--- src/rtl/serial_add_pkg.sv ---
// Shared types and sizing helpers for the bit-serial adder sequencer.
// Combinational definitions only: no latency, no flow control.
// Backpressure: not applicable.
package serial_add_pkg;

    typedef enum logic [1:0] {
        IDLE_S = 2'd0,
        BUSY_S = 2'd1,
        DONE_S = 2'd2
    } state_e;

    localparam int max_width_lp = 32;

    // The bit counter must still exist when the operand is a single bit.
    function automatic int cnt_width(input int width);
        return (width <= 1) ? 1 : $clog2(width);
    endfunction

endpackage

--- src/rtl/full_add.sv ---
// Full adder cell built from two half adders and an OR of their carries.
// Latency: combinational.
// Backpressure: none.
module full_add (
    input  logic a_i,
    input  logic b_i,
    input  logic c_i,
    output logic s_o,
    output logic c_o
);

    logic s0;
    logic c0;
    logic c1;

    half_add u_ha0 (
        .a_i (a_i),
        .b_i (b_i),
        .s_o (s0),
        .c_o (c0)
    );

    half_add u_ha1 (
        .a_i (s0),
        .b_i (c_i),
        .s_o (s_o),
        .c_o (c1)
    );

    assign c_o = c0 | c1;

endmodule

--- src/rtl/half_add.sv ---
// Half adder: sum and carry of two bits.
// Latency: combinational.
// Backpressure: none.
module half_add (
    input  logic a_i,
    input  logic b_i,
    output logic s_o,
    output logic c_o
);

    assign s_o = a_i ^ b_i;
    assign c_o = a_i & b_i;

endmodule

--- src/rtl/serial_add_ctrl.sv ---
// Bit-serial adder: one full_add cell reused LSB-first over width_p cycles; SERIAL_ADD_OVERFLOW_EN adds overflow_o.
// Latency: result valid width_p+1 cycles after accept; one operation per width_p+2 cycles at best.
// Backpressure: DONE holds the result until ready_i; operands offered while busy are dropped, not queued.
module serial_add_ctrl
    import serial_add_pkg::*;
#(
    parameter int width_p = 8
) (
    input  logic               clk_i,
    input  logic               reset_i,
    input  logic               valid_i,
    output logic               ready_o,
    input  logic [width_p-1:0] a_i,
    input  logic [width_p-1:0] b_i,
    output logic               valid_o,
    input  logic               ready_i,
    output logic [width_p-1:0] sum_o,
`ifdef SERIAL_ADD_OVERFLOW_EN
    output logic               overflow_o,
`endif
    output logic               carry_o
);

    localparam int cnt_w_lp = cnt_width(width_p);
    localparam logic [cnt_w_lp-1:0] last_cnt_lp = cnt_w_lp'(width_p - 1);

    if (width_p < 1 || width_p > max_width_lp) begin : g_bad_width
        $error("serial_add_ctrl: width_p out of range");
    end

    state_e              state_q;
    state_e              state_n;
    logic [width_p-1:0]  a_q;
    logic [width_p-1:0]  b_q;
    logic [width_p-1:0]  sum_q;
    logic [width_p-1:0]  sum_n;
    logic                c_q;
    logic [cnt_w_lp-1:0] cnt_q;
    logic                fa_s;
    logic                fa_c;
    logic                accept;
    logic                last_bit;

    full_add u_fa (
        .a_i (a_q[0]),
        .b_i (b_q[0]),
        .c_i (c_q),
        .s_o (fa_s),
        .c_o (fa_c)
    );

    assign ready_o  = (state_q == IDLE_S) && !reset_i;
    assign valid_o  = (state_q == DONE_S);
    assign accept   = valid_i && ready_o;
    assign last_bit = (cnt_q == last_cnt_lp);
    assign sum_o    = sum_q;
    assign carry_o  = c_q;

    always_comb begin
        state_n = state_q;
        case (state_q)
            IDLE_S:  if (accept)   state_n = BUSY_S;
            BUSY_S:  if (last_bit) state_n = DONE_S;
            DONE_S:  if (ready_i)  state_n = IDLE_S;
            default:               state_n = IDLE_S;
        endcase
    end

    // New sum bits enter at the MSB so the LSB lands at bit 0 after width_p shifts.
    always_comb begin
        sum_n              = sum_q >> 1;
        sum_n[width_p-1]   = fa_s;
    end

    always_ff @(posedge clk_i) begin
        if (reset_i) begin
            state_q <= IDLE_S;
            a_q     <= '0;
            b_q     <= '0;
            sum_q   <= '0;
            c_q     <= 1'b0;
            cnt_q   <= '0;
        end else begin
            state_q <= state_n;
            if (accept) begin
                a_q   <= a_i;
                b_q   <= b_i;
                c_q   <= 1'b0;
                cnt_q <= '0;
            end else if (state_q == BUSY_S) begin
                a_q   <= a_q >> 1;
                b_q   <= b_q >> 1;
                sum_q <= sum_n;
                c_q   <= fa_c;
                cnt_q <= cnt_q + cnt_w_lp'(1);
            end
        end
    end

`ifdef SERIAL_ADD_OVERFLOW_EN
    logic ovf_q;

    // On the last bit c_q is the carry into the MSB and fa_c the carry out of it.
    always_ff @(posedge clk_i) begin
        if (reset_i) begin
            ovf_q <= 1'b0;
        end else if (state_q == BUSY_S && last_bit) begin
            ovf_q <= c_q ^ fa_c;
        end
    end

    assign overflow_o = ovf_q;
`endif

    a_state_legal: assert property (@(posedge clk_i) disable iff (reset_i)
        state_q inside {IDLE_S, BUSY_S, DONE_S});

    a_no_valid_and_ready: assert property (@(posedge clk_i) disable iff (reset_i)
        !(valid_o && ready_o));

    a_result_stable: assert property (@(posedge clk_i) disable iff (reset_i)
        (valid_o && !ready_i) |=> ($stable(sum_o) && $stable(carry_o)));

endmodule

--- config.mk ---
export PLATFORM = ihp-sg13g2
export DESIGN_NAME = serial_add_ctrl
export DESIGN_NICKNAME = d
export VERILOG_FILES = /design/src/rtl/serial_add_pkg.sv /design/src/rtl/full_add.sv /design/src/rtl/half_add.sv /design/src/rtl/serial_add_ctrl.sv
export SDC_FILE = /design/constraint.sdc
export NUM_CORES = 1
export LEC_CHECK = 0
export ABC_AREA = 1
export BUFFER_PORTS_ARGS = -buffer_cell sg13g2_buf_1
export CORE_MARGIN = 25
export CORE_UTILIZATION = 40
export CTS_BUF_LIST = sg13g2_buf_8
export DETAILED_ROUTE_END_ITERATION = 8
export MAX_ROUTING_LAYER = Metal4
export PLACE_DENSITY = 0.63
export SKIP_LAST_GASP = 1
export SLEW_MARGIN = 15
export SYNTH_ARGS = -nofsm -noshare
export SYNTH_HDL_FRONTEND = slang
export SYNTH_SLANG_ARGS = --single-unit
--- constraint.sdc ---
create_clock -name clk_i -period 1 [get_ports clk_i]
set_input_delay 0.2 -clock clk_i [delete_from_list [all_inputs] [get_ports clk_i]]
set_output_delay 0.2 -clock clk_i [all_outputs]
set_load 0.01 [all_outputs]
--- ihp-sg13g2_excerpts/config.mk ---
# Excerpt of ihp-sg13g2/config.mk
# A value set with ?= is a default, which the design's own settings replace.
export DONT_USE_CELLS += \
sg13g2_lgcp_1 \
sg13g2_sighold \
sg13g2_slgcp_1 \
sg13g2_dfrbp_2
export CORE_MARGIN ?= 17.5
export PLACE_DENSITY ?= 0.65
export MIN_ROUTING_LAYER    ?= Metal2
export MAX_ROUTING_LAYER    ?= Metal5
--- ihp-sg13g2_excerpts/tech.lef ---
# Excerpt of ihp-sg13g2/lef/sg13g2_tech.lef
LAYER Metal2
  TYPE ROUTING ;
  DIRECTION VERTICAL ;
  PITCH 0.48 ;
  WIDTH 0.20 ;
END Metal2
LAYER Metal3
  TYPE ROUTING ;
  DIRECTION HORIZONTAL ;
  PITCH 0.42 ;
  WIDTH 0.20 ;
END Metal3
LAYER Metal4
  TYPE ROUTING ;
  DIRECTION VERTICAL ;
  PITCH 0.48 ;
  WIDTH 0.20 ;
END Metal4
LAYER Metal5
  TYPE ROUTING ;
  DIRECTION HORIZONTAL ;
  PITCH 0.42 ;
  WIDTH 0.20 ;
END Metal5
# Excerpt of ihp-sg13g2/lef/sg13g2_stdcell.lef
SITE CoreSite
  CLASS CORE ;
  SIZE 0.48 BY 3.78 ;
END CoreSite
--- ihp-sg13g2_excerpts/setRC.tcl ---
# Excerpt of ihp-sg13g2/setRC.tcl
# kohm/um and pF/um, for estimates until the routed wires are extracted.
set_layer_rc -layer Metal2 -resistance 2.53519E-03 -capacitance 1.69121E-04
set_layer_rc -layer Metal3 -resistance 1.54329E-03 -capacitance 1.82832E-04
set_layer_rc -layer Metal4 -resistance 6.31424E-04 -capacitance 1.66454E-04
set_layer_rc -layer Metal5 -resistance 6.84051E-04 -capacitance 8.57431E-05
set_wire_rc -signal -resistance 2.07259E-03 -capacitance 1.73072E-04
set_wire_rc -clock -resistance 2.48603E-03 -capacitance 1.44812E-04
--- ihp-sg13g2_excerpts/cells.lib ---
/* Excerpt of the cell library that the flow read, with its values unchanged. It holds, for a
   selection of cell families, the type with the most instances after synthesis (run 1). It also
   covers part of the worst setup path after layout (run 1). Delay tables are given for some arcs of
   that path. Further tables are examples, with their first few index points only. Other cells,
   attributes and tables are omitted. */
/* ihp-sg13g2/lib/sg13g2_stdcell_typ_1p20V_25C.lib */
library (sg13g2_stdcell_typ_1p20V_25C) {
  delay_model : table_lookup;
  capacitive_load_unit (1,pf);
  leakage_power_unit : "1pW";
  time_unit : "1ns";
  voltage_unit : "1V";
  nom_temperature : 25;
  nom_voltage : 1.2;
  operating_conditions (sg13g2_stdcell_typ_1p20V_25C) {
    process : 1;
    temperature : 25;
    voltage : 1.2;
  }
  power_lut_template (POWER_7x7ds1) {
    variable_1 : input_transition_time;
    variable_2 : total_output_net_capacitance;
  }
  lu_table_template (TIMING_DELAY_7x7ds1) {
    variable_1 : input_net_transition;
    variable_2 : total_output_net_capacitance;
  }
  power_lut_template (passive_POWER_7x1ds1) {
    variable_1 : input_transition_time;
  }
  cell (sg13g2_a21oi_1) {
    area : 9.072;
    cell_leakage_power : 114.477;
    pin (Y) {
      direction : "output";
      function : "!((A1*A2)+B1)";
    }
    pin (A1) {
      direction : "input";
      capacitance : 0.00301392;
      rise_capacitance : 0.00298592;
      fall_capacitance : 0.00304192;
    }
    pin (A2) {
      direction : "input";
      capacitance : 0.00304949;
      rise_capacitance : 0.00309582;
      fall_capacitance : 0.00300316;
    }
    pin (B1) {
      direction : "input";
      capacitance : 0.00287829;
      rise_capacitance : 0.0029488;
      fall_capacitance : 0.00280779;
    }
  }
  cell (sg13g2_dfrbpq_1) {
    area : 48.9888;
    cell_leakage_power : 510.516;
    pin (Q) {
      direction : "output";
      function : "IQ";
    }
    pin (CLK) {
      direction : "input";
      capacitance : 0.00276968;
      rise_capacitance : 0.00296935;
      fall_capacitance : 0.00253673;
      internal_power () {
        rise_power (passive_POWER_7x1ds1) {
          index_1 ("0.0186, 0.0966");
          values ( \
            "0.0110468, 0.0106605" \
          );
        }
      }
    }
    pin (D) {
      direction : "input";
      capacitance : 0.00141962;
      rise_capacitance : 0.00140953;
      fall_capacitance : 0.00142972;
    }
    pin (RESET_B) {
      direction : "input";
      capacitance : 0.00508666;
      rise_capacitance : 0.00509659;
      fall_capacitance : 0.00507838;
    }
    ff (IQ,IQN) {
      clear : "RESET_B'";
      clocked_on : "CLK";
      next_state : "D";
    }
  }
  cell (sg13g2_dfrbpq_2) {
    area : 50.8032;
    pin (Q) {
      direction : "output";
      function : "IQ";
      timing () {
        related_pin : "CLK";
        timing_sense : non_unate;
        timing_type : rising_edge;
        cell_fall (TIMING_DELAY_7x7ds1) {
          index_1 ("0.0186, 0.0966, 0.174, 0.3294, 0.6408, 1.263, 2.5074");
          index_2 ("0.001, 0.0468, 0.078, 0.1296, 0.216, 0.36, 0.6");
          values ( \
            "0.166796, 0.229169, 0.264228, 0.321604, 0.417295, 0.576601, 0.841756", \
            "0.204373, 0.266674, 0.301771, 0.359087, 0.454836, 0.614001, 0.879566", \
            "0.229688, 0.291984, 0.327085, 0.384473, 0.480137, 0.639458, 0.904642", \
            "0.266348, 0.328652, 0.363775, 0.42114, 0.516847, 0.676008, 0.941281", \
            "0.317347, 0.379652, 0.414753, 0.472102, 0.567793, 0.727, 0.992259", \
            "0.386113, 0.448498, 0.483598, 0.540978, 0.636648, 0.795895, 1.06114", \
            "0.47277, 0.535037, 0.570129, 0.627507, 0.723248, 0.882508, 1.14765" \
          );
        }
      }
    }
    pin (CLK) {
      direction : "input";
      capacitance : 0.00277906;
      rise_capacitance : 0.00297907;
      fall_capacitance : 0.00254571;
    }
    pin (D) {
      direction : "input";
      capacitance : 0.00142328;
      rise_capacitance : 0.00141333;
      fall_capacitance : 0.00143324;
    }
    pin (RESET_B) {
      direction : "input";
      capacitance : 0.00513072;
      rise_capacitance : 0.00514108;
      fall_capacitance : 0.00512209;
    }
    ff (IQ,IQN) {
      clear : "RESET_B'";
      clocked_on : "CLK";
      next_state : "D";
    }
  }
  cell (sg13g2_inv_1) {
    area : 5.4432;
    cell_leakage_power : 63.0032;
    pin (Y) {
      direction : "output";
      function : "!(A)";
    }
    pin (A) {
      direction : "input";
      capacitance : 0.00286745;
      rise_capacitance : 0.0029192;
      fall_capacitance : 0.00281571;
    }
  }
  cell (sg13g2_nand2_1) {
    area : 7.2576;
    cell_leakage_power : 81.2456;
    pin (Y) {
      direction : "output";
      function : "!(A*B)";
      internal_power () {
        related_pin : "B";
        rise_power (POWER_7x7ds1) {
          index_1 ("0.0186, 0.0966, 0.174");
          index_2 ("0.001, 0.0234, 0.039");
          values ( \
            "0.00191815, 0.00206323, 0.00203896", \
            "0.00176814, 0.00192937, 0.00193448", \
            "0.00188254, 0.00186873, 0.00190522" \
          );
        }
      }
    }
    pin (A) {
      direction : "input";
      capacitance : 0.00288593;
      rise_capacitance : 0.00292764;
      fall_capacitance : 0.00284422;
    }
    pin (B) {
      direction : "input";
      capacitance : 0.00297812;
      rise_capacitance : 0.00309603;
      fall_capacitance : 0.0028602;
    }
  }
  cell (sg13g2_nor2_2) {
    area : 10.8864;
    pin (Y) {
      direction : "output";
      function : "!(A+B)";
      timing () {
        related_pin : "B";
        timing_sense : negative_unate;
        timing_type : combinational;
        cell_rise (TIMING_DELAY_7x7ds1) {
          index_1 ("0.0186, 0.0966, 0.174, 0.3294, 0.6408, 1.263, 2.5074");
          index_2 ("0.001, 0.0234, 0.039, 0.0648, 0.108, 0.18, 0.3");
          values ( \
            "0.0310609, 0.0993172, 0.144975, 0.219761, 0.344584, 0.552478, 0.899323", \
            "0.0515849, 0.133242, 0.179925, 0.255235, 0.380412, 0.588677, 0.935714", \
            "0.062146, 0.161613, 0.212425, 0.289809, 0.415365, 0.623506, 0.970105", \
            "0.0767924, 0.204997, 0.266687, 0.354271, 0.486423, 0.696637, 1.04305", \
            "0.0960221, 0.26652, 0.346924, 0.456857, 0.612191, 0.839146, 1.19266", \
            "0.121341, 0.34647, 0.454533, 0.599503, 0.797765, 1.07213, 1.46405", \
            "0.153764, 0.45101, 0.594452, 0.790402, 1.05603, 1.41106, 1.90204" \
          );
        }
      }
    }
    pin (A) {
      direction : "input";
      capacitance : 0.00580332;
      rise_capacitance : 0.0057576;
      fall_capacitance : 0.00584904;
    }
    pin (B) {
      direction : "input";
      capacitance : 0.00560432;
      rise_capacitance : 0.00575112;
      fall_capacitance : 0.00545751;
    }
  }
}
The excerpt's cells in the synthesized netlist (run 1) --
Instances and area:
- nand2_1 | number 49, area 355.6 µm²
- dfrbpq_1 | number 30, area 1469.7 µm²
- a21oi_1 | number 28, area 254.0 µm²
- inv_1 | number 24, area 130.6 µm²
- nor2_2 | number 1, area 10.9 µm²
- other types (16) | number 72, area 747.5 µm²
- total | number 204, area 2968.4 µm²

Cell delays on the worst setup path of the routed design (run 1) --
Loads are pin plus wire capacitance. Wire resistance can move a delay away from a plain table lookup.
Start of the path: kind register to register, launch clock arrival 0.1698 ns
Arcs:
- dfrbpq_2 | timing arc CLK -> Q, transitions rise -> fall, wire delay to the input 0.0000 ns, slew at the input 0.0233 ns, output load 0.0185 pF, arc delay 0.1928 ns, arrival at the output 0.3626 ns
- nor2_2 | timing arc B -> Y, transitions fall -> rise, wire delay to the input 0.0002 ns, slew at the input 0.0410 ns, output load 0.0185 pF, arc delay 0.0931 ns, arrival at the output 0.4559 ns
- buf_2 | timing arc A -> X, transitions rise -> rise, wire delay to the input 0.0002 ns, slew at the input 0.0935 ns, output load 0.0396 pF, arc delay 0.1517 ns, arrival at the output 0.6078 ns
- buf_1 | timing arc A -> X, transitions rise -> rise, wire delay to the input 0.0002 ns, slew at the input 0.0902 ns, output load 0.0155 pF, arc delay 0.1230 ns, arrival at the output 0.7310 ns
- nand4_1 | timing arc A -> Y, transitions rise -> fall, wire delay to the input 0.0001 ns, slew at the input 0.0720 ns, output load 0.0092 pF, arc delay 0.1425 ns, arrival at the output 0.8736 ns
- nand2_2 | timing arc B -> Y, transitions fall -> rise, wire delay to the input 0.0001 ns, slew at the input 0.1368 ns, output load 0.0044 pF, arc delay 0.0624 ns, arrival at the output 0.9361 ns
- a21oi_1 | timing arc A2 -> Y, transitions rise -> fall, wire delay to the input 0.0000 ns, slew at the input 0.0439 ns, output load 0.0023 pF, arc delay 0.0588 ns, arrival at the output 0.9950 ns
At the end point: data arrival time 0.9950 ns, required time 1.0459 ns, setup slack 0.0510 ns

==> out/summary.log, run 1 <==
[clock_network] Hold Buf Count CTS 0
[floorplan] Core Footprint 0.00711 sq mm
[power] post-route total power 3.06 mW
[job] max-cap viol count 0
[yosys] Yosys cell types 21
[route] Metal4 routed WL 13 um
[route] Detail Route Metal3 WL 2.30 mm
[placement] cell total after placement 275
[floorplan] initial core utilization 41.8%
[clock_network] Clock Root Buffer sg13g2_buf_8
[floorplan] count of boundary I/O pins 31
[clock_network] Longest Clk Path Bufs 2
[clock_network] number of clock sinks 30
[setup_path] slowest stage delay, CP 0.19 ns
[global_route] Metal4 Track Usage GR 0%
[placement] Port Buf Inserts 30
[setup_path] Worst R2R Setup Slack 0.05 ns
[clock_network] number of buffers created by CTS 9
[layout] antenna cells 0
[power] Max IR drop VDD 0.00732 V
[power] static power due to leakage 222 nW
[hold_path] Hold Path Cell Cnt 3
[yosys] synthesized area 0.00297 sq mm
[yosys] Avg Inst Size Synth 14.6 sq um
[layout] share of cells above drive strength 1 15.0%
[floorplan] area of the die 0.0185 sq mm
[yosys] ys flop type sg13g2_dfrbpq_1
[route] Final ANT Viol Nets 0
[clock_network] Clock transition at path regs 0.02 ns
[timing] slew of the pin with the lowest slew margin 0.201 ns
[timing] clock period minus final worst setup slack 0.949 ns
[status] outcome finished, final reports clean
[clock_network] level count of the clock H-tree 3
[timing] setup repair after global routing missed its margin yes
[setup_path] required time worst endpoint 1.05 ns
[route] TritonRoute pass-1 iters 4
[yosys] top post-synthesis cells by area sg13g2_dfrbpq_1 50%, sg13g2_nand2_1 12%, sg13g2_a21oi_1 8.6%, sg13g2_nand3_1 5.5%, sg13g2_nand4_1 5.1%
[route] average via count per standard cell 4.97
[layout] Area Growth Syn to Fin 29.4%
[yosys] most used standard cells in the synthesized netlist 49 x sg13g2_nand2_1, 30 x sg13g2_dfrbpq_1, 28 x sg13g2_a21oi_1
[global_route] via count of the first global-routing pass 1447
[route] average wire per standard cell 19.3 um
[yosys] post-synth top area share 49.5%
[global_route] Metal3 demand-to-capacity share in global routing 6.87%
[route] final routed wirelength across all metal layers 5.54 mm
[route] initial detailed-routing violation count 69
[global_route] All-Layer GR Usage 6.22%
[layout] final-stage net count 307
[global_route] grt peak-use layer Metal2
[global_route] Metal2 capacity usage during global routing 11.6%
[floorplan] Die X 136 um
[global_route] total grt overflow 0
[timing] worst clock skew 0.00279 ns
[placement] post-placement setup slack 0.0291 ns
[timing] final-report hold violation count 0
[route] count of vias placed by the detailed router 1427
[timing] relative max-transition margin 92.0%
[placement] Post-DP HPWL 4.35 mm
[timing] Peak Freq 1050 MHz
[timing] final worst slack 0.0510 ns
[placement] final estimated routing congestion in global placement 0.569
[setup_path] CP Capture Type flop
[setup_path] count of cells along the worst register-to-register path 6
[global_route] pin count of the biggest net entering global routing 9
[clock_network] clock tree from TritonCTS built
[layout] post-layout util 54.1%
[yosys] sequential cell area fraction in the yosys report 49.5%
[placement] Placed Instance Area 0.00351 sq mm
[global_route] initial antenna violation count 0
[setup_path] arrival time reported for the critical path endpoint 0.99 ns
[yosys] most repeated cell in the gate-level netlist after synthesis sg13g2_nand2_1
[setup_path] worst setup path category flop to flop
[floorplan] number of tap instances 0
[layout] final std cell area, no fill 0.00384 sq mm
[timing] max-fanout violation count 0
[power] power density normalized to cell area 797 mW/mm^2
[hold_path] classification of the worst-slack hold path input pin to flop
[yosys] number of cells produced by synthesis 204
[yosys] FF+latch count, synth 30
[floorplan] floorplan die height 136 um
[route] number of remaining DRC errors 0
[global_route] global-route wire length before repair 8.75 mm
[setup_path] maximum fanout along the worst path 8
[setup_path] critical path launch point type flop
[timing] ratio of final minimum period to clock period 94.9%
[timing] worst-case hold slack 0.233 ns
[clock_network] clock network latency to the later pin of the worst-skew pair 0.17 ns
[setup_path] Slowest-stage cell, CP sg13g2_dfrbpq_2
[timing] number of slew-limit violations in the final report 0
[route] WL Metal2 3.23 mm
[yosys] count of synthesis-stage warnings from yosys 1
[layout] Post-Layout Cell Count 287
[yosys] largest area contributor in the netlist sg13g2_dfrbpq_1
[setup_path] worst path cell trace nor2_2, buf_2, buf_1, nand4_1, nand2_2, a21oi_1
[timing] final count of negative-setup-slack endpoints 0
[timing] sum of negative setup slack 0 ns
[floorplan] Std-Cell Rows 22
[sequential cells by signal, summed over array words and instances, names as in the netlist]
name,cells
carry_o,1
cnt_q,3
sum_o,8
state_q,2
b_q,8
a_q,8
[final cells by class]
type	count	area (sq um)
inverters	25	142
tie cells	30	218
fillers	415	3260
flip-flops and latches	30	1470
repair buffers	58	562
clock inverters	2	10.9
multi-input cells	133	1220
clock buffers	9	212
[per-layer routing]
metal,share of wire (%),up-vias
Metal5,0,-
Metal4,0.23,0
Metal3,41,6
Metal2,58,595
Metal1,-,826
[power by group]
group,internal [mW],total (mW),switching [mW]
registers,1.72,1.75,0.0275
clock network,0.664,1.02,0.353
logic,0.128,0.295,0.166
[logic make-up (layout without fill, tap and decap cells)]
group           after synthesis  after routing  share of synthesized area, %
compound gates               38             38                          11.6
simple gates                 93             93                          26.0
other cells                   1             30                         0.244
xor+xnor                      2              2                         0.978
flops                        30             30                          49.5
buf+inv                      40             94                          11.6
[placed cells by master, fill, tap and decap left out]
cell type / count
sg13g2_nor3_1: 2
sg13g2_inv_4: 1
sg13g2_a21oi_2: 4
sg13g2_or2_1: 1
sg13g2_nand3_1: 18
sg13g2_buf_1: 47
sg13g2_dfrbpq_1: 28
sg13g2_buf_4: 1
sg13g2_nor2b_1: 2
sg13g2_tiehi: 30
sg13g2_nand2_1: 34
sg13g2_buf_2: 2
sg13g2_dfrbpq_2: 2
sg13g2_nor2_1: 5
sg13g2_nand2b_1: 1
sg13g2_inv_1: 26
sg13g2_nor2_2: 1
sg13g2_a21oi_1: 24
sg13g2_buf_8: 17
sg13g2_xnor2_1: 1
sg13g2_o21ai_1: 10
sg13g2_nand4_1: 14
sg13g2_xor2_1: 1
sg13g2_nand2_2: 15
[final timing paths]
check,start,end
max,state_q[0]$_SDFFE_PP0P_,a_q[1]$_SDFFE_PP0P_
min,b_i[7],b_q[7]$_SDFFE_PP0P_
max reg2reg,state_q[0]$_SDFFE_PP0P_,a_q[1]$_SDFFE_PP0P_
min reg2reg,sum_o[2]$_SDFFE_PP0P_,sum_o[2]$_SDFFE_PP0P_
[critical path, delay by kind of cell, from the launching register on]
family / cells / cell delay [ns]
and+or+nand+nor: 3 / 0.29
buffers and inverters: 2 / 0.27
DFF: 1 / 0.19
AOI/OAI and AO/OA: 1 / 0.06
[what timing repair did]
action                                  in CTS  in global routing
setup buffers                                0                  1
endpoints found under the setup margin       0                 22
resized for setup                            0                 24
endpoints found under the hold margin        0                  0
Note: power is estimated with default switching activity, not from simulation.
==> run 2: changes to the inputs <==
ABC_AREA = not set   (was 1)
PLACE_DENSITY = 0.64   (was 0.63)
==> run 2 against run 1 <==
Against the previous run:
- combinational power down 29%
- largest power group unchanged
- sequential cell count unchanged
- clock power about the same
- fmax up 0.60%
- largest cell class unchanged
- critical path depth unchanged
- highest routed layer unchanged
- area after synthesis down 7.4%
- die area down 4.7%
- sequential power about the same
- sequential share of layout area up 3.5 points
- utilization about the same
- clock skew down 0.00063 ns
- synthesized cell count down 23%
==> out/summary.log, run 2 <==
[setup_path] worst setup path category flop to flop [unchanged]
[layout] antenna cells 0 [unchanged]
[floorplan] initial core utilization 42.2% [was 41.8%]
[yosys] sequential cell area fraction in the yosys report 53.5% [was 49.5%]
[route] Detail Route Metal3 WL 2.37 mm [was 2.30 mm]
[floorplan] floorplan die height 133 um [was 136 um]
[route] top routing layer in use Metal4 [unchanged]
[clock_network] clock network latency to the later pin of the worst-skew pair 0.17 ns [about the same]
[yosys] count of synthesis-stage warnings from yosys 1 [unchanged]
[power] Sequential Power Share 58.5% [was 57.1%]
[timing] relative max-transition margin 93.0% [was 92.0%]
[yosys] largest area contributor in the netlist sg13g2_dfrbpq_1 [unchanged]
[floorplan] count of boundary I/O pins 31 [unchanged]
[timing] worst clock skew 0.00217 ns [was 0.00279 ns]
[layout] share of cells above drive strength 1 13.8% [was 15.0%]
[yosys] FF+latch count, synth 30 [unchanged]
[route] TritonRoute pass-1 iters 4 [unchanged]
[setup_path] maximum fanout along the worst path 4 [was 8]
[status] outcome finished, final reports clean [unchanged]
[setup_path] worst setup path start state_q[1]$_SDFFE_PP0P_ [was state_q[0]$_SDFFE_PP0P_]
[placement] Post-DP HPWL 3.94 mm [was 4.35 mm]
[route] average wire per standard cell 20.8 um [was 19.3 um]
[route] final routed wirelength across all metal layers 4.98 mm [was 5.54 mm]
[setup_path] endpoint of the most critical register-to-register path a_q[0]$_SDFFE_PP0P_ [was a_q[1]$_SDFFE_PP0P_]
[power] Max IR drop VDD 0.00479 V [was 0.00732 V]
[power] share of total power in combinational logic 7.2% [was 9.6%]
[timing] final count of negative-setup-slack endpoints 0 [unchanged]
[yosys] most used standard cells in the synthesized netlist 32 x sg13g2_nand2_1, 30 x sg13g2_dfrbpq_1, 21 x sg13g2_a21oi_1 [was 49 x sg13g2_nand2_1, 30 x sg13g2_dfrbpq_1, 28 x sg13g2_a21oi_1]
[setup_path] critical path launch point type flop [unchanged]
[setup_path] worst path cell trace buf_1, nor2b_2, buf_1, buf_2, nand2_1, a221oi_1 [was nor2_2, buf_2, buf_1, nand4_1, nand2_2, a21oi_1]
[clock_network] Hold Buf Count CTS 0 [unchanged]
[power] static power due to leakage 200 nW [was 222 nW]
[timing] max-fanout violation count 0 [unchanged]
[setup_path] CP Buf/Inv Count 3 [was 2]
[placement] Port Buf Inserts 30 [unchanged]
[power] Clk network pwr share 34.3% [was 33.2%]
[clock_network] Longest Clk Path Bufs 2 [unchanged]
[yosys] top post-synthesis cells by area sg13g2_dfrbpq_1 53%, sg13g2_nand2_1 8.4%, sg13g2_a21oi_1 6.9%, sg13g2_a221oi_1 6.9%, sg13g2_a21oi_2 2.6% [was sg13g2_dfrbpq_1 50%, sg13g2_nand2_1 12%, sg13g2_a21oi_1 8.6%, sg13g2_nand3_1 5.5%, sg13g2_nand4_1 5.1%]
[route] WL Metal2 2.56 mm [was 3.23 mm]
[global_route] via count of the first global-routing pass 1268 [was 1447]
[timing] sum of negative setup slack 0 ns [unchanged]
[power] power density normalized to cell area 832 mW/mm^2 [was 797 mW/mm^2]
[timing] slew of the pin with the lowest slew margin 0.176 ns [was 0.201 ns]
[power] switching portion of total power 16.2% [was 17.9%]
[global_route] All-Layer GR Usage 5.80% [was 6.22%]
[timing] ratio of final minimum period to clock period 94.3% [was 94.9%]
[layout] final-stage net count 260 [was 307]
[yosys] post-synth top area share 53.5% [was 49.5%]
[global_route] initial antenna violation count 0 [unchanged]
[layout] commonest non-fill, non-tap cell in the layout sg13g2_buf_1 [unchanged]
[setup_path] Levels on crit path 6 [unchanged]
[clock_network] number of clock sinks 30 [unchanged]
[route] number of remaining DRC errors 0 [unchanged]
[route] Metal4 routed WL 60 um [was 13 um]
[yosys] Avg Inst Size Synth 17.5 sq um [was 14.6 sq um]
[hold_path] classification of the worst-slack hold path input pin to flop [unchanged]
[hold_path] startpoint of the tightest hold check path b_i[6] [was b_i[7]]
[yosys] most repeated cell in the gate-level netlist after synthesis sg13g2_nand2_1 [unchanged]
[setup_path] CP Capture Type flop [unchanged]
[setup_path] arrival time reported for the critical path endpoint 0.95 ns [was 0.99 ns]
[hold_path] end of the worst hold path b_q[6]$_SDFFE_PP0P_ [was b_q[7]$_SDFFE_PP0P_]
[setup_path] Worst R2R Setup Slack 0.06 ns [was 0.05 ns]
[timing] Peak Freq 1060 MHz [was 1050 MHz]
[setup_path] Slowest-stage cell, CP sg13g2_dfrbpq_2 [unchanged]
[timing] number of slew-limit violations in the final report 0 [unchanged]
[layout] commonest cells after routing, fill and taps aside 42 x sg13g2_buf_1, 32 x sg13g2_nand2_1, 30 x sg13g2_tiehi [was 47 x sg13g2_buf_1, 34 x sg13g2_nand2_1, 30 x sg13g2_tiehi]
[global_route] global-route wire length before repair 7.83 mm [was 8.75 mm]
[timing] final-report hold violation count 0 [unchanged]
[placement] final estimated routing congestion in global placement 0.615 [was 0.569]
[floorplan] number of tap instances 0 [unchanged]
[floorplan] Std-Cell Rows 21 [was 22]
[floorplan] area of the die 0.0177 sq mm [was 0.0185 sq mm]
[layout] Area Growth Syn to Fin 28.1% [was 29.4%]
[setup_path] largest delay contributor family on the critical path buffers and inverters [was simple AND/OR/NAND/NOR gates]
[route] count of vias placed by the detailed router 1234 [was 1427]
[layout] post-layout util 54.0% [was 54.1%]
[floorplan] Die X 133 um [was 136 um]
[setup_path] slowest stage delay, CP 0.19 ns [about the same]
[route] Final ANT Viol Nets 0 [unchanged]
[clock_network] level count of the clock H-tree 3 [unchanged]
[yosys] number of cells produced by synthesis 157 [was 204]
[setup_path] most frequent cell on the critical path sg13g2_buf_1
[yosys] Yosys cell types 24 [was 21]
[hold_path] Hold Path Cell Cnt 3 [unchanged]
[yosys] synthesized area 0.00275 sq mm [was 0.00297 sq mm]
[route] initial detailed-routing violation count 64 [was 69]
[power] cell-internal power 2.45 mW [was 2.51 mW]
[global_route] pin count of the biggest net entering global routing 9 [unchanged]
[floorplan] Core Footprint 0.00652 sq mm [was 0.00711 sq mm]
[power] Net Sw Power 0.475 mW [was 0.547 mW]
[clock_network] clock tree from TritonCTS built [unchanged]
[clock_network] Clock transition at path regs 0.02 ns [about the same]
[setup_path] required time worst endpoint 1.01 ns [was 1.05 ns]
[clock_network] number of buffers created by CTS 9 [unchanged]
[setup_path] worst r2r src state_q[1]$_SDFFE_PP0P_ [was state_q[0]$_SDFFE_PP0P_]
[timing] setup repair after global routing missed its margin no [was yes]
[timing] clock period minus final worst setup slack 0.943 ns [was 0.949 ns]
[power] post-route total power 2.93 mW [was 3.06 mW]
[setup_path] count of cells along the worst register-to-register path 6 [unchanged]
[clock_network] Clock Root Buffer sg13g2_buf_8 [unchanged]
[route] average via count per standard cell 5.14 [was 4.97]
[global_route] total grt overflow 0 [unchanged]
[yosys] ys flop type sg13g2_dfrbpq_1 [unchanged]
[job] max-cap viol count 0 [unchanged]
==> run 2: changes by cell type in the layout (fill, tap and decap cells not counted), moves of 5 or more <==
cell / before / now
sg13g2_a221oi_1: 0 / 13
sg13g2_inv_1: 26 / 15
sg13g2_nand3_1: 18 / 4
sg13g2_nor2_1: 5 / 0
sg13g2_o21ai_1: 10 / 3
sg13g2_nand2_2: 15 / 0
sg13g2_buf_1: 47 / 42
sg13g2_nand4_1: 14 / 2
==> run 2: cell type report <==
cell class                      instances  area [sq um]
Clock inverter                          2          10.9
Timing Repair Buffer                   54           521
Tie cell                               30           218
Multi-Input combinational cell        101          1010
Fill cell                             397          3000
Sequential cell                        30          1470
Clock buffer                            9           212
Inverter                               14          78.0
==> run 2: per-layer routing <==
metal / track usage (%) / up-vias
Metal1: - / 699
Metal2: 10.2 / 525
Metal3: 6.80 / 10
Metal4: 0.104 / 0
Metal5: - / -
==> run 2: cells by family (layout without fill, tap and decap cells) <==
group | Yosys count | count (layout) | share of synthesized area (%)
other | 1 | 30 | 0.264
AOI/OAI and AO/OA | 44 | 44 | 18.3
xor gates and xnor gates | 5 | 5 | 2.64
and+or+nand+nor | 52 | 52 | 15.4
DFF | 30 | 30 | 53.5
buffers and inverters | 25 | 79 | 9.97
==> run 2: worst reg2reg max path, stage by stage (launching register included) <==
cell and delay [ns]:
sg13g2_dfrbpq_2 0.19, sg13g2_buf_1 0.08, sg13g2_nor2b_2 0.09, sg13g2_buf_1 0.11, sg13g2_buf_2 0.10, sg13g2_nand2_1 0.06, sg13g2_a221oi_1 0.17
==> run 2: worst max path at each step <==
stage / end / slack (ns)
6_report: a_q[0]$_SDFFE_PP0P_ / 0.06
5_1_grt: a_q[5]$_SDFFE_PP0P_ / 0.005
4_1_cts: a_q[0]$_SDFFE_PP0P_ / 0.02
3_5_place_dp: a_q[0]$_SDFFE_PP0P_ / -0.03
3_3_place_gp: sum_o[0]$_SDFFE_PP0P_ / 0.05
2_1_floorplan: a_q[0]$_SDFFE_PP0P_ / 0.13
==> run 2: metrics by stage <==
step	setup slack [ns]	cells	hold slack, ns	instance area [sq um]
2_1_floorplan	0.129	186	0.274	2960
3_3_place_gp	0.0511	227	0.287	3210
3_5_place_dp	-0.0318	227	0.291	3210
4_1_cts	0.0204	238	0.202	3440
5_1_grt	0.00532	240	0.211	3520
6_report	0.0567	240	0.209	3520
==> run 2: power by group through the flow <==
stage	sequential [mW]	combinational, mW	clock, mW
after floorplan	1.72	0.140	0
after global placement	1.72	0.191	0
after detailed placement	1.73	0.193	0
after CTS	1.71	0.197	1.03
after global routing	1.72	0.235	1.09
final	1.72	0.210	1.00
==> run 2: timing repair <==
item	in CTS	in global routing
endpoints found under the setup margin	1	19
gates resized for setup	3	11
setup buffers	0	2
pin swaps	0	4
==> run 3: changes to the inputs <==
CTS_BUF_LIST = sg13g2_buf_4   (was sg13g2_buf_8)
==> run 3 against run 2 <==
Against the previous run:
- clock-buffer cell count unchanged
- power is 14% lower
- sequential share of layout area increased by 1.8 points
- clock power shrank 38%
- via count shrank 0.97%
- hold slack worse by 0.055 ns
- largest cell class unchanged
- largest power group unchanged
==> out/summary.log, run 3 (synthesized netlist as in run 2, its figures left out) <==
[clock_network] number of clock sinks 30 [unchanged]
[layout] share of cells above drive strength 1 13.9% [was 13.8%]
[floorplan] Core Footprint 0.00652 sq mm [unchanged]
[setup_path] Worst R2R Setup Slack 0.07 ns [was 0.06 ns]
[global_route] All-Layer GR Usage 5.68% [was 5.80%]
[placement] Port Buf Inserts 30 [unchanged]
[global_route] total grt overflow 0 [unchanged]
[clock_network] Clock Root Buffer sg13g2_buf_4 [was sg13g2_buf_8]
[timing] max-fanout violation count 0 [unchanged]
[setup_path] worst path cell trace nor2_2, and3_2, buf_4, a21oi_2, a221oi_1 [was buf_1, nor2b_2, buf_1, buf_2, nand2_1, a221oi_1]
[route] average wire per standard cell 20.7 um [was 20.8 um]
[status] outcome finished, final reports clean [unchanged]
[clock_network] Hold Buf Count CTS 0 [unchanged]
[hold_path] end of the worst hold path a_q[4]$_SDFFE_PP0P_ [was b_q[6]$_SDFFE_PP0P_]
[route] number of remaining DRC errors 0 [unchanged]
[floorplan] floorplan die height 133 um [unchanged]
[setup_path] CP Buf/Inv Count 1 [was 3]
[global_route] initial antenna violation count 0 [unchanged]
[clock_network] level count of the clock H-tree 3 [unchanged]
[floorplan] count of boundary I/O pins 31 [unchanged]
[clock_network] number of setup buffers added after CTS 0 [unchanged]
[route] Final ANT Viol Nets 0 [unchanged]
[layout] commonest cells after routing, fill and taps aside 39 x sg13g2_buf_1, 32 x sg13g2_nand2_1, 30 x sg13g2_tiehi [was 42 x sg13g2_buf_1, 32 x sg13g2_nand2_1, 30 x sg13g2_tiehi]
[layout] antenna cells 0 [unchanged]
[route] average via count per standard cell 5.13 [was 5.14]
[global_route] pin count of the biggest net entering global routing 9 [unchanged]
[setup_path] required time worst endpoint 1.06 ns [was 1.01 ns]
[floorplan] number of tap instances 0 [unchanged]
[setup_path] Slowest-stage cell, CP sg13g2_dfrbpq_2 [unchanged]
[timing] slew of the pin with the lowest slew margin 0.174 ns [was 0.176 ns]
[clock_network] clock tree from TritonCTS built [unchanged]
[route] Metal4 routed WL 10 um [was 60 um]
[floorplan] Std-Cell Rows 21 [unchanged]
[setup_path] slowest stage delay, CP 0.20 ns [was 0.19 ns]
[layout] Area Growth Syn to Fin 22.9% [was 28.1%]
[setup_path] critical path launch point type flop [unchanged]
[setup_path] arrival time reported for the critical path endpoint 0.99 ns [was 0.95 ns]
[clock_network] Longest Clk Path Bufs 2 [unchanged]
[timing] final-report hold violation count 0 [unchanged]
[placement] Post-DP HPWL 3.94 mm [unchanged]
[clock_network] clock network latency to the later pin of the worst-skew pair 0.22 ns [was 0.17 ns]
[setup_path] maximum fanout along the worst path 6 [was 4]
[setup_path] worst r2r src state_q[0]$_SDFFE_PP0P_ [was state_q[1]$_SDFFE_PP0P_]
[floorplan] Die X 133 um [unchanged]
[clock_network] number of buffers created by CTS 9 [unchanged]
[setup_path] count of cells along the worst register-to-register path 5 [was 6]
[hold_path] classification of the worst-slack hold path input pin to flop [unchanged]
[layout] final-stage net count 258 [was 260]
[timing] number of slew-limit violations in the final report 0 [unchanged]
[timing] setup repair after global routing missed its margin yes [was no]
[timing] sum of negative setup slack 0 ns [unchanged]
[job] max-cap viol count 0 [unchanged]
[route] TritonRoute pass-1 iters 4 [unchanged]
[floorplan] initial core utilization 42.2% [unchanged]
[hold_path] startpoint of the tightest hold check path a_i[4] [was b_i[6]]
[timing] clock period minus final worst setup slack 0.929 ns [was 0.943 ns]
[timing] relative max-transition margin 93.0% [about the same]
[placement] final estimated routing congestion in global placement 0.615 [unchanged]
[power] Max IR drop VDD 0.00455 V [was 0.00479 V]
[setup_path] CP Capture Type flop [unchanged]
[timing] Peak Freq 1080 MHz [was 1060 MHz]
[setup_path] endpoint of the most critical register-to-register path a_q[0]$_SDFFE_PP0P_ [unchanged]
[layout] commonest non-fill, non-tap cell in the layout sg13g2_buf_1 [unchanged]
[hold_path] Hold Path Cell Cnt 3 [unchanged]
[route] count of vias placed by the detailed router 1222 [was 1234]
[floorplan] area of the die 0.0177 sq mm [unchanged]
[route] final routed wirelength across all metal layers 4.92 mm [was 4.98 mm]
[power] static power due to leakage 202 nW [was 200 nW]
[route] initial detailed-routing violation count 43 [was 64]
[timing] worst clock skew 0.00366 ns [was 0.00217 ns]
[global_route] via count of the first global-routing pass 1273 [was 1268]
[global_route] global-route wire length before repair 7.74 mm [was 7.83 mm]
[setup_path] worst setup path category flop to flop [unchanged]
[route] Detail Route Metal3 WL 2.33 mm [was 2.37 mm]
[clock_network] Clock transition at path regs 0.04 ns [was 0.02 ns]
[setup_path] largest delay contributor family on the critical path simple AND/OR/NAND/NOR gates [was buffers and inverters]
[layout] number of fill cells 412 [was 397]
[route] WL Metal2 2.58 mm [was 2.56 mm]
[power] power density normalized to cell area 748 mW/mm^2 [was 832 mW/mm^2]
[timing] final count of negative-setup-slack endpoints 0 [unchanged]
[timing] ratio of final minimum period to clock period 92.9% [was 94.3%]
[power] post-route total power 2.53 mW [was 2.93 mW]
## run 3: routing by layer
layer | up-vias | GRT usage [%] | share of wire (%)
Metal1 | 694 | - | -
Metal2 | 524 | 9.92 | 52
Metal3 | 4 | 6.78 | 47
Metal4 | 0 | 0 | 0.20
Metal5 | - | - | 0
## run 3: area by class of cell
cell class	count	area (sq um)	area share [%]
flip-flops and latches	30	1470	43.6
multi-input cells	101	1000	29.6
repair buffers	52	466	13.8
tie cells	30	218	6.44
clock buffers	9	131	3.87
inverters	14	78.0	2.31
clock inverters	2	10.9	0.322
## run 3: where the power goes
part,total (mW),switching [mW],internal [mW]
clock,0.617,0.283,0.334
combinational,0.199,0.109,0.0900
sequential,1.71,0.0228,1.69
total,2.53,0.414,2.11
## run 3: how the worst max path moves through the flow
stage | start | endpoint | slack (ns) | depth (start not counted)
3_5_place_dp | reset_i | a_q[0]$_SDFFE_PP0P_ | -0.03 | 6
4_1_cts | state_q[0]$_SDFFE_PP0P_ | a_q[0]$_SDFFE_PP0P_ | 0.01 | 5
2_1_floorplan | state_q[0]$_SDFFE_PP0P_ | a_q[0]$_SDFFE_PP0P_ | 0.13 | 6
6_report | state_q[0]$_SDFFE_PP0P_ | a_q[0]$_SDFFE_PP0P_ | 0.07 | 5
3_3_place_gp | reset_i | sum_o[0]$_SDFFE_PP0P_ | 0.05 | 5
5_1_grt | state_q[0]$_SDFFE_PP0P_ | a_q[5]$_SDFFE_PP0P_ | -0.01 | 5
## run 3: through the flow
stage	worst slack, ns	utilization [%]	cells	hold WS, ns	area, sq um
after floorplan	0.129	-	186	0.274	2960
after global placement	0.0511	49.3	227	0.287	3210
after detailed placement	-0.0318	49.3	227	0.291	3210
after CTS	0.0135	51.5	238	0.147	3360
after global routing	-0.0100	51.9	238	0.147	3380
final	0.0714	51.9	238	0.154	3380
## run 3: what timing repair did
item | 4_1_cts | 5_1_grt
pin swaps | 0 | 4
endpoints found under the hold margin | 0 | 0
resized for setup | 3 | 6
setup endpoints to repair | 2 | 22
cloned | 0 | 0
## run 3: worst min-delay path, cell delays in order
cell,delay [ns]
sg13g2_buf_1,0.05
sg13g2_inv_1,0.03
sg13g2_a221oi_1,0.06
